File: config.mk
export PLATFORM = asap7
export DESIGN_NAME = fb_loader
export DESIGN_NICKNAME = d
export VERILOG_FILES = /design/src/rtl/fb_loader.sv
export SDC_FILE = /design/constraint.sdc
export NUM_CORES = 1
export LEC_CHECK = 0
export BUFFER_PORTS_ARGS = -buffer_cell BUFx2_ASAP7_75t_R
export CAP_MARGIN = 10
export CELL_PAD_IN_SITES_DETAIL_PLACEMENT = 1
export CELL_PAD_IN_SITES_GLOBAL_PLACEMENT = 1
export CORE_MARGIN = 2
export CORE_UTILIZATION = 30
export CORNER = BC
export CTS_CLUSTER_DIAMETER = 8
export DETAILED_ROUTE_END_ITERATION = 10
export GPL_TIMING_DRIVEN = 1
export HOLD_SLACK_MARGIN = 10.0
export PLACE_DENSITY = 0.62
export REMOVE_ABC_BUFFERS = 1
export SYNTH_ARGS = -nofsm -noshare
export SYNTH_HDL_FRONTEND = slang
export SYNTH_SLANG_ARGS = --single-unit
File: constraint.sdc
# times in ps, capacitances in fF
create_clock -name clk -period 380 [get_ports clk]
set_clock_uncertainty 15 [all_clocks]
set_input_delay 38 -clock clk [delete_from_list [all_inputs] [get_ports clk]]
set_output_delay 38 -clock clk [all_outputs]
set_load 2 [all_outputs]
File: src/rtl/fb_loader.sv
// UART-fed framebuffer loader: parses sync/header/data/checksum packets
// and streams pixel bytes into the framebuffer write port.
module fb_loader #(
    parameter int TIMEOUT_CYCLES = 650_000,
    parameter int NUM_ROWS       = 768,
    parameter int ROW_BYTES      = 128
) (
    input  logic       clk,
    input  logic       rst,
    input  logic       rx_ready,
    input  logic [7:0] rx_data,
    output logic [6:0] wx,
    output logic [9:0] wy,
    output logic [7:0] d,
    output logic       we,
    output logic       busy,
    output logic       done,
    output logic       err
);

    typedef enum logic [2:0] {
        IDLE, HDR_HI, HDR_LO, HDR_CNT, DATA, CHK
    } state_t;

    localparam logic [6:0]  LAST_WX = 7'(ROW_BYTES - 1);
    localparam logic [9:0]  LAST_WY = 10'(NUM_ROWS - 1);
    localparam logic [10:0] N_ROWS  = 11'(NUM_ROWS);
    localparam logic [31:0] TMO     = 32'(TIMEOUT_CYCLES - 1);

    state_t      state_q, state_d;
    logic        prev_q;
    logic [1:0]  hi_q, hi_d;
    logic [9:0]  start_q, start_d;
    logic [7:0]  cnt_q, cnt_d;
    logic [8:0]  rows_q, rows_d;
    logic [6:0]  wx_q, wx_d;
    logic [9:0]  wy_q, wy_d;
    logic [7:0]  d_q, d_d;
    logic        we_q, we_d;
    logic        done_q, done_d;
    logic        err_q, err_d;
    logic [7:0]  xor_q, xor_d;
    logic [31:0] timer_q, timer_d;
    logic        ev;
    logic [9:0]  row;

    assign ev  = rx_ready & ~prev_q;
    assign row = {hi_q, rx_data};

    always_comb begin
        state_d = state_q;
        hi_d    = hi_q;
        start_d = start_q;
        cnt_d   = cnt_q;
        rows_d  = rows_q;
        wx_d    = wx_q;
        wy_d    = wy_q;
        d_d     = d_q;
        we_d    = 1'b0;
        done_d  = 1'b0;
        err_d   = err_q;
        xor_d   = xor_q;
        timer_d = (state_q == IDLE) ? 32'd0 : timer_q + 32'd1;
        // The address moves only once the byte has been written out.
        if (we_q) begin
            if (wx_q == LAST_WX) begin
                wx_d   = 7'd0;
                rows_d = rows_q + 9'd1;
                wy_d   = (wy_q == LAST_WY) ? 10'd0 : wy_q + 10'd1;
            end else begin
                wx_d = wx_q + 7'd1;
            end
        end
        if (ev) begin
            timer_d = 32'd0;
        end
        unique case (state_q)
            IDLE: begin
                if (ev && rx_data == 8'hAA) begin
                    state_d = HDR_HI;
                    err_d   = 1'b0;
                end
            end
            HDR_HI: begin
                if (ev) begin
                    hi_d    = rx_data[1:0];
                    state_d = HDR_LO;
                end
            end
            HDR_LO: begin
                if (ev) begin
                    if ({1'b0, row} >= N_ROWS) begin
                        err_d   = 1'b1;
                        state_d = IDLE;
                    end else begin
                        start_d = row;
                        state_d = HDR_CNT;
                    end
                end
            end
            HDR_CNT: begin
                if (ev) begin
                    cnt_d   = rx_data;
                    wx_d    = 7'd0;
                    wy_d    = start_q;
                    rows_d  = 9'd0;
                    xor_d   = 8'd0;
                    state_d = DATA;
                end
            end
            DATA: begin
                if (ev) begin
                    we_d  = 1'b1;
                    d_d   = rx_data;
                    xor_d = xor_q ^ rx_data;
                    if (wx_q == LAST_WX && rows_q == {1'b0, cnt_q}) begin
                        state_d = CHK;
                    end
                end
            end
            CHK: begin
                if (ev) begin
                    if (rx_data == xor_q) begin
                        done_d = 1'b1;
                    end else begin
                        err_d = 1'b1;
                    end
                    state_d = IDLE;
                end
            end
            default: state_d = IDLE;
        endcase
        // A byte arriving on the expiry cycle keeps the packet alive.
        if (!ev && state_q != IDLE && timer_q == TMO) begin
            state_d = IDLE;
            err_d   = 1'b1;
            timer_d = 32'd0;
        end
    end

    always_ff @(posedge clk) begin
        if (rst) begin
            state_q <= IDLE;
            prev_q  <= 1'b0;
            hi_q    <= 2'd0;
            start_q <= 10'd0;
            cnt_q   <= 8'd0;
            rows_q  <= 9'd0;
            wx_q    <= 7'd0;
            wy_q    <= 10'd0;
            d_q     <= 8'd0;
            we_q    <= 1'b0;
            done_q  <= 1'b0;
            err_q   <= 1'b0;
            xor_q   <= 8'd0;
            timer_q <= 32'd0;
        end else begin
            state_q <= state_d;
            prev_q  <= rx_ready;
            hi_q    <= hi_d;
            start_q <= start_d;
            cnt_q   <= cnt_d;
            rows_q  <= rows_d;
            wx_q    <= wx_d;
            wy_q    <= wy_d;
            d_q     <= d_d;
            we_q    <= we_d;
            done_q  <= done_d;
            err_q   <= err_d;
            xor_q   <= xor_d;
            timer_q <= timer_d;
        end
    end

    assign wx   = wx_q;
    assign wy   = wy_q;
    assign d    = d_q;
    assign we   = we_q;
    assign busy = (state_q != IDLE);
    assign done = done_q;
    assign err  = err_q;

endmodule

==> results.toml, run 1 <==
[outcome]
outcome = "completed"

[setup_path]
critPathMaxFanout = 12
critPathKind = "flop to flop"
arrival_ps = 336
startpoint_type = "flop"
cp.required_ps = 409
critPathCaptureType = "flop"
r2r_cells = 6

[floorplan]
coreArea_um2 = 225
row_count = 55
die-area_um2 = 368
start_util = 0.308
die_x_um = 19.2
io_pins = 40
die_y_um = 19.2

[final_layout]
final_util = 0.345
fin_area_um2 = 77.5
mostFrequentLayoutCells = "101 x DFFHQNx1, 62 x BUFx2, 56 x INVx1"
mostFrequentLayoutCell = "DFFHQNx1"
fillers = 1269
layout.nets = 580
diodes = 0
instances_no_fill = 684
area_growth_pct = 12.0
drive_gt1_frac = 0.341

[synth]
synth_top_area_cell = "DFFHQNx1"
syn_avg_cell_area_um2 = 0.134
synth_top_area_frac = 0.426
synth_area_um2 = 69.2
ys_seq_area_frac = 0.426
ys_ff_latch = 101
synth_cells = 518
yosysUniqueCellTypes = 26
yosys_warnings = 1
synthTopCellsByArea = "DFFHQNx1 43%, NAND2x1 6.7%, AND3x1 4.9%, XOR2x2 4.6%, OA211x2 4.6%"

[power_and_ir_drop]
pwr_density_cell_mw_per_mm2 = 9930
power.switching_uw = 207
p_comb_frac = 0.099
switching_share = 0.269
max-vdd-ir-drop_uv = 2130
p_int_uw = 563
p_leak_nw = 48.3
p_seq_frac = 0.561
clockPowerShare = 0.340

[routing]
num_vias = 4679
detail_route.iter0.violations = 144
viasPerCell = 6.84
m4_wirelength_um = 80
drt.antenna.violating_nets = 0
first_pass_iters = 3
drt-wirelength-per-cell_um = 2.03
wirelength_m2_um = 612
wl_m3_um = 663
drc_errors = 0
wirelength_mm = 1.39

[clock_tree]
clkSinkCount = 101
h-tree-depth = 3
cts_tree = "done"
cts_setup_buffers = 0
cts-buffers-inserted = 9
clkTransAtPathRegs_ps = 24
worstSkewPairLatency_ps = 53
cts.path.max_buffers = 2
cts_root_buffer = "BUFx4"

[timing]
tns_ps = 0
worst_pin_slew_ps = 139
hold_violations = 0
fin_ws_ps = 73.2
maxSlewViolCount = 0
slew-limit-headroom = 0.566
fin_crit_sh = 0.807
rsz0062_at_grt = "false"
period_minus_slack_ps = 307
setup_violations = 0
fmax_ghz = 3.26

[place]
hpwlAfterDp_um = 975
dpl.cell_count = 645
io_buffers = 39
gp_congestion = 0.541
dp_slack_ps = 70.3
place_area_um2 = 73.6

[global_route]
grt_pass1_wl_mm = 2.23
grt_pass1_vias = 4517
grt_max_degree = 43
gr-total-overflow = 0
track_usage = 0.0465

[hold_path]
hp-class = "primary input to flop"
min_path_cells = 3

[run]
drv_cap = 0
[power by group through the flow]
stage / Sequential, mW / Clock (mW) / Combinational (mW)
finish: 0.432 / 0.262 / 0.0762
global route: 0.433 / 0.277 / 0.0809
CTS: 0.432 / 0.266 / 0.0766
detailed placement: 0.449 / 0 / 0.0713
global placement: 0.449 / 0 / 0.0707
floorplan: 0.447 / 0 / 0.0548
[metrics by stage]
step / power [mW] / hold WS, ps
floorplan: 0.502 / 18.3
global placement: 0.519 / 27.5
detailed placement: 0.520 / 27.3
CTS: 0.774 / 10.5
global route: 0.791 / 10.2
finish: 0.770 / 12.1
[final cells by class]
class | count | area (um2) | share of cell area
well taps | 110 | 3.21 | 0.0414
inverters | 56 | 2.45 | 0.0316
clock inverters | 6 | 0.846 | 0.0109
multi-input cells | 335 | 35.3 | 0.456
repair buffers | 66 | 4.87 | 0.0628
clock buffers | 10 | 1.36 | 0.0175
flip-flops and latches | 101 | 29.5 | 0.380
[registers in the layout (all words and copies together) (netlist names)]
register	cells
cnt_q	8
d	8
done	1
err	1
hi_q	2
prev_q	1
rows_q	9
start_q	10
state_q	3
timer_q	32
we	1
wx	7
wy	10
xor_q	8
[worst max-delay path, stage by stage, from the launching register on]
cell and delay (ps):
DFFHQNx1 50, OR5x1 47, OR4x1 57, OR5x1 53, OR5x1 40, XNOR2x2 22, AND2x2 14
[routing by layer]
metal,vias up,GRT usage,share of wire
M2,2605,0.107,0.44
M4,32,0.0160,0.058
M5,0,0.0123,0.024
M3,157,0.0907,0.48
M7,-,0,0
M1,1885,-,-
M6,0,0,0
[Yosys cell counts]
| cell | instances |
|---|---|
| AND2x2 | 26 |
| AND3x1 | 39 |
| AND4x1 | 7 |
| AND5x1 | 2 |
| AO21x1 | 5 |
| AO22x1 | 1 |
| AO32x1 | 15 |
| AOI211x1 | 3 |
| AOI21x1 | 2 |
| BUFx2 | 25 |
| BUFx6f | 1 |
| DFFHQNx1 | 101 |
| INVx1 | 56 |
| NAND2x1 | 53 |
| NOR2x1 | 13 |
| NOR3x1 | 2 |
| OA211x2 | 27 |
| OA21x2 | 12 |
| OAI21x1 | 15 |
| OAI22x1 | 8 |
| OR2x2 | 14 |
| OR3x1 | 28 |
| OR4x1 | 22 |
| OR5x1 | 6 |
| XNOR2x2 | 15 |
| XOR2x2 | 20 |
[worst paths after layout]
| path | slack (ps) | from | to |
|---|---|---|---|
| max | 73 | wx[2] | rows_q[8] |
| min | 12 | rx_data[5] | start_q[5] |
| max reg2reg | 73 | wx[2] | rows_q[8] |
| min reg2reg | 28 | start_q[9] | wy[9] |
[timing repair]
item                                   4_1_cts  5_1_grt
gates resized for setup                      0        0
endpoints found under the hold margin       42        2
hold buffers                                21        2
[logic make-up after synthesis]
group | synth area share
DFF | 0.426
AOI/OAI and AO/OA | 0.150
and+or+nand+nor | 0.280
xor gates and xnor gates | 0.0811
buffers and inverters | 0.0638
Note: power is estimated with default switching activity, not from simulation.
==> inputs of run 2 (changes only) <==
==> constraint.sdc (replaced) <==
# times in ps, capacitances in fF
create_clock -name clk -period 320 [get_ports clk]
set_clock_uncertainty 15 [all_clocks]
set_input_delay 32 -clock clk [delete_from_list [all_inputs] [get_ports clk]]
set_output_delay 32 -clock clk [all_outputs]
set_load 2 [all_outputs]
==> results.toml, run 2 (synthesized netlist as in run 1, its figures left out) <==
[power_and_ir_drop]
clockPowerShare = 0.333
p_int_uw = 674
p_comb_frac = 0.100
p_leak_nw = 48.5
max-vdd-ir-drop_uv = 3370
p_seq_frac = 0.567
switching_share = 0.255
power.switching_uw = 231
pwr_density_cell_mw_per_mm2 = 11700

[final_layout]
final_util = 0.345
multiInputGateArea_um2 = 35.3
layout.nets = 581
regArea_um2 = 29.5
mostFrequentLayoutCells = "101 x DFFHQNx1, 64 x BUFx2, 56 x INVx1"
mostFrequentLayoutCell = "DFFHQNx1"
fillers = 1281
drive_gt1_frac = 0.343
diodes = 0
top_register = "timer_q"
area_growth_pct = 11.8
largest_reg_flops = 32

[routing]
drc_errors = 0
wirelength_mm = 1.42
first_pass_iters = 4
num_vias = 4732
drt.antenna.violating_nets = 0
detail_route.iter0.violations = 127
wirelength_m2_um = 622
m4_wirelength_um = 80
wl_m3_um = 669
drt-wirelength-per-cell_um = 2.07
viasPerCell = 6.91

[setup_path]
r2r_start = "wx[2]"
critPathKind = "flop to flop"
cpPeakStageDelay_ps = 52
crit_chain = "OR5x1, OR4x1, OR5x1, OR5x1, XNOR2x2, AND2x2"
arrival_ps = 324
path_common_cell = "OR5x1"
cp.required_ps = 348
critPathLaunch = "wx[2]"
cp_slowest_cell = "OR5x1"
startpoint_type = "flop"
critPathCaptureType = "flop"
critPathMaxFanout = 8

[global_route]
grt_pass1_wl_mm = 2.25
track_usage = 0.0467
grt_pass1_vias = 4515
gr-total-overflow = 0
grt_max_degree = 43

[clock_tree]
cts_tree = "done"
cts_root_buffer = "BUFx4"
cts-buffers-inserted = 9
cts_resized = 0
clkTransAtPathRegs_ps = 23
cts.path.max_buffers = 2
h-tree-depth = 3
clkSinkCount = 101
worstSkewPairLatency_ps = 52

[floorplan]
die_y_um = 19.2
die-area_um2 = 368
start_util = 0.308
row_count = 55
die_x_um = 19.2
io_pins = 40
coreArea_um2 = 225

[timing]
maxSlewViolCount = 0
tns_ps = 0
worst_pin_slew_ps = 77.5
period_minus_slack_ps = 296
slew-limit-headroom = 0.758
hold_violations = 0
fin_crit_sh = 0.924
rsz0062_at_grt = "false"
fmax_ghz = 3.38
setup_violations = 0

[run]
drv_cap = 0

[place]
hpwlAfterDp_um = 977
io_buffers = 39
gp_congestion = 0.556

[outcome]
outcome = "completed"

[hold_path]
min_from = "rx_data[7]"
hp-class = "primary input to flop"
run 2: cell count changes in the layout (fill, tap and decap cells not counted):
| cell | before | now |
|---|---|---|
| INVx6 | 1 | 2 |
| BUFx4f | 0 | 1 |
| BUFx2 | 62 | 64 |
| CKINVDCx6p67 | 1 | 0 |
| BUFx6f | 0 | 1 |
| INVx5 | 3 | 0 |
run 2: final timing paths:
path / to / slack [ps] / depth (start not counted)
max: rows_q[8] / 24 / 6
min: xor_q[7] / 14 / 5
max reg2reg: rows_q[8] / 24 / 6
min reg2reg: wy[9] / 28 / 1
run 2: layout make-up:
cell class,instances,share of cell area
clock inverter,3,0.00396
timing repair buffer,67,0.0648
inverter,56,0.0317
sequential,101,0.381
tap,110,0.0415
multi-input combinational,335,0.457
clock buffer,13,0.0209
run 2: layer usage:
| layer | track usage | part of all wire | up-vias |
|---|---|---|---|
| M1 | - | - | 1887 |
| M2 | 0.108 | 0.44 | 2648 |
| M3 | 0.0916 | 0.47 | 161 |
| M4 | 0.0143 | 0.056 | 36 |
| M5 | 0.0131 | 0.032 | 0 |
| M6 | 0 | 0 | 0 |
| M7 | 0 | 0 | - |
run 2: power by group through the flow:
stage | clock network [mW] | logic [mW] | registers [mW]
floorplan | 0 | 0.0651 | 0.531
global placement | 0 | 0.0840 | 0.533
detailed placement | 0 | 0.0846 | 0.533
CTS | 0.308 | 0.0919 | 0.513
global route | 0.321 | 0.0958 | 0.514
finish | 0.301 | 0.0909 | 0.513
run 2: metrics by stage:
stage | cells | area [um2] | hold WS, ps | worst slack, ps | power, mW
floorplan | 492 | 67.2 | 12.3 | 24.8 | 0.596
global placement | 646 | 73.8 | 27.5 | 25.3 | 0.617
detailed placement | 646 | 73.8 | 27.6 | 21.9 | 0.618
CTS | 685 | 77.4 | 12.6 | 24.9 | 0.913
global route | 685 | 77.4 | 12.2 | 18.8 | 0.931
finish | 685 | 77.4 | 13.7 | 24.3 | 0.905
run 2: critical path, delay by kind of cell, from the launching register on:
family / cells / cell delay (ps)
xor gates and xnor gates: 1 / 22
DFF: 1 / 50
and+or+nand+nor: 5 / 201
run 2: what timing repair did:
item / in CTS / in global routing
setup buffers: 0 / 0
endpoints found under the hold margin: 44 / 0
hold buffers: 23 / 0
==> inputs of run 3 (changes only) <==
--- a/config.mk
+++ b/config.mk
@@ -9,6 +9,7 @@
 export CAP_MARGIN = 10
 export CELL_PAD_IN_SITES_DETAIL_PLACEMENT = 1
 export CELL_PAD_IN_SITES_GLOBAL_PLACEMENT = 1
+export CORE_ASPECT_RATIO = 1.5
 export CORE_MARGIN = 2
 export CORE_UTILIZATION = 30
 export CORNER = BC
==> results.toml, run 3 (synthesized netlist as in run 1, its figures left out) <==
[power_and_ir_drop]
p_comb_frac = 0.103
power.switching_uw = 230
p_leak_nw = 49.2
p_int_uw = 704
max-vdd-ir-drop_uv = 2530
switching_share = 0.246
pwr_density_cell_mw_per_mm2 = 11900
p_seq_frac = 0.545
clockPowerShare = 0.352

[setup_path]
r2r_cells = 6
crit_buf_inv = 0
critPathTopFamily = "simple AND/OR/NAND/NOR gates"
cpPeakStageDelay_ps = 50
arrival_ps = 309
critPathCaptureType = "flop"
cp.required_ps = 350
path_common_cell = "OR5x1"
crit_chain = "OR5x1, OR4x1, OR5x1, OR5x1, XNOR2x2, AND2x2"
startpoint_type = "flop"
critPathMaxFanout = 6
critPathKind = "flop to flop"
cp_slowest_cell = "DFFHQNx1"
path_depth = 6

[timing]
rsz0062_at_grt = "false"
slew-limit-headroom = 0.634
worst_pin_slew_ps = 117
fmax_ghz = 3.59
hold_violations = 0
setup_violations = 0
maxSlewViolCount = 0
tns_ps = 0
fin_crit_sh = 0.870
period_minus_slack_ps = 279

[global_route]
grt_max_degree = 43
gr-total-overflow = 0
track_usage = 0.0496
grt_pass1_wl_mm = 2.38
grt_pass1_vias = 4634

[place]
place_area_um2 = 74.8
io_buffers = 39
dpl.cell_count = 676
gp_congestion = 0.551
hpwlAfterDp_mm = 1.06

[routing]
drt.antenna.violating_nets = 0
drc_errors = 0
drt-wirelength-per-cell_um = 2.08
detail_route.iter0.violations = 94
first_pass_iters = 4
viasPerCell = 6.56
num_vias = 4687
wirelength_mm = 1.49

[final_layout]
largest_reg_flops = 32
fin_area_um2 = 78.6
drive_gt1_frac = 0.346
top_register = "timer_q"
diodes = 0
area_growth_pct = 13.6
layout.nets = 584
mostFrequentLayoutCells = "101 x DFFHQNx1, 62 x BUFx2, 56 x INVx1"
mostFrequentLayoutCell = "DFFHQNx1"
instances_no_fill = 714

[clock_tree]
clkSinkCount = 101
worstSkewPairLatency_ps = 51
cts_resized = 0
cts_tree = "done"
cts_hold_buf = 22
cts-buffers-inserted = 9
h-tree-depth = 3
cts.path.max_buffers = 2
cts_setup_buffers = 0
cts_root_buffer = "BUFx4"
clkTransAtPathRegs_ps = 25

[floorplan]
die_x_um = 16.4
coreArea_um2 = 226
row_count = 68
io_pins = 40
start_util = 0.306
die-area_um2 = 371
die_y_um = 22.6

[hold_path]
min_path_cells = 5
hp-class = "primary input to flop"

[outcome]
outcome = "completed"

[run]
drv_cap = 0
## run 3: cell types whose count changed in the layout (fill, tap and decap cells not counted)
cell,before,now
BUFx12,0,2
BUFx2,64,62
BUFx3,4,9
BUFx4f,1,0
BUFx6f,1,0
INVx3,1,2
INVx6,2,1
## run 3: cell type report
type	count	area, um2
Fill cell	1282	147
Tap cell	136	3.97
Inverter	56	2.45
Clock buffer	13	1.90
Multi-Input combinational cell	335	35.3
Sequential cell	101	29.5
Clock inverter	3	0.262
Timing Repair Buffer	70	5.23
## run 3: stage by stage
stage	power [mW]	setup slack, ps	utilization	hold slack (ps)
floorplan	0.596	24.8	-	12.3
global placement	0.618	42.0	0.331	27.6
detailed placement	0.619	39.4	0.331	27.7
CTS	0.939	43.3	0.348	11.2
global route	0.959	36.2	0.348	10.9
finish	0.934	41.5	0.348	11.5
## run 3: path summary, 6_finish.rpt
path | start | slack [ps] | end
max | wx[2] | 41 | rows_q[8]
min | rx_data[4] | 12 | xor_q[4]
max reg2reg | wx[2] | 41 | rows_q[8]
min reg2reg | start_q[8] | 28 | wy[8]
## run 3: power groups by stage
stage / clock (mW) / sequential, mW / combinational (mW)
global route: 0.347 / 0.510 / 0.102
finish: 0.328 / 0.509 / 0.0966
global placement: 0 / 0.529 / 0.0893
detailed placement: 0 / 0.529 / 0.0899
floorplan: 0 / 0.531 / 0.0651
CTS: 0.333 / 0.509 / 0.0972
## run 3: routing by layer
layer	routed length, um	up-vias	global-route usage
M1	-	1893	-
M2	562	2625	0.0979
M3	835	143	0.114
M4	62	26	0.0121
M5	27	0	0.0125
M6	0	0	0
M7	0	-	0
## run 3: worst min-delay path: cells and delay by family
kind / cells / cell delay [ps]
buf+inv: 2 / 28
simple gates: 2 / 25
compound gates: 1 / 7
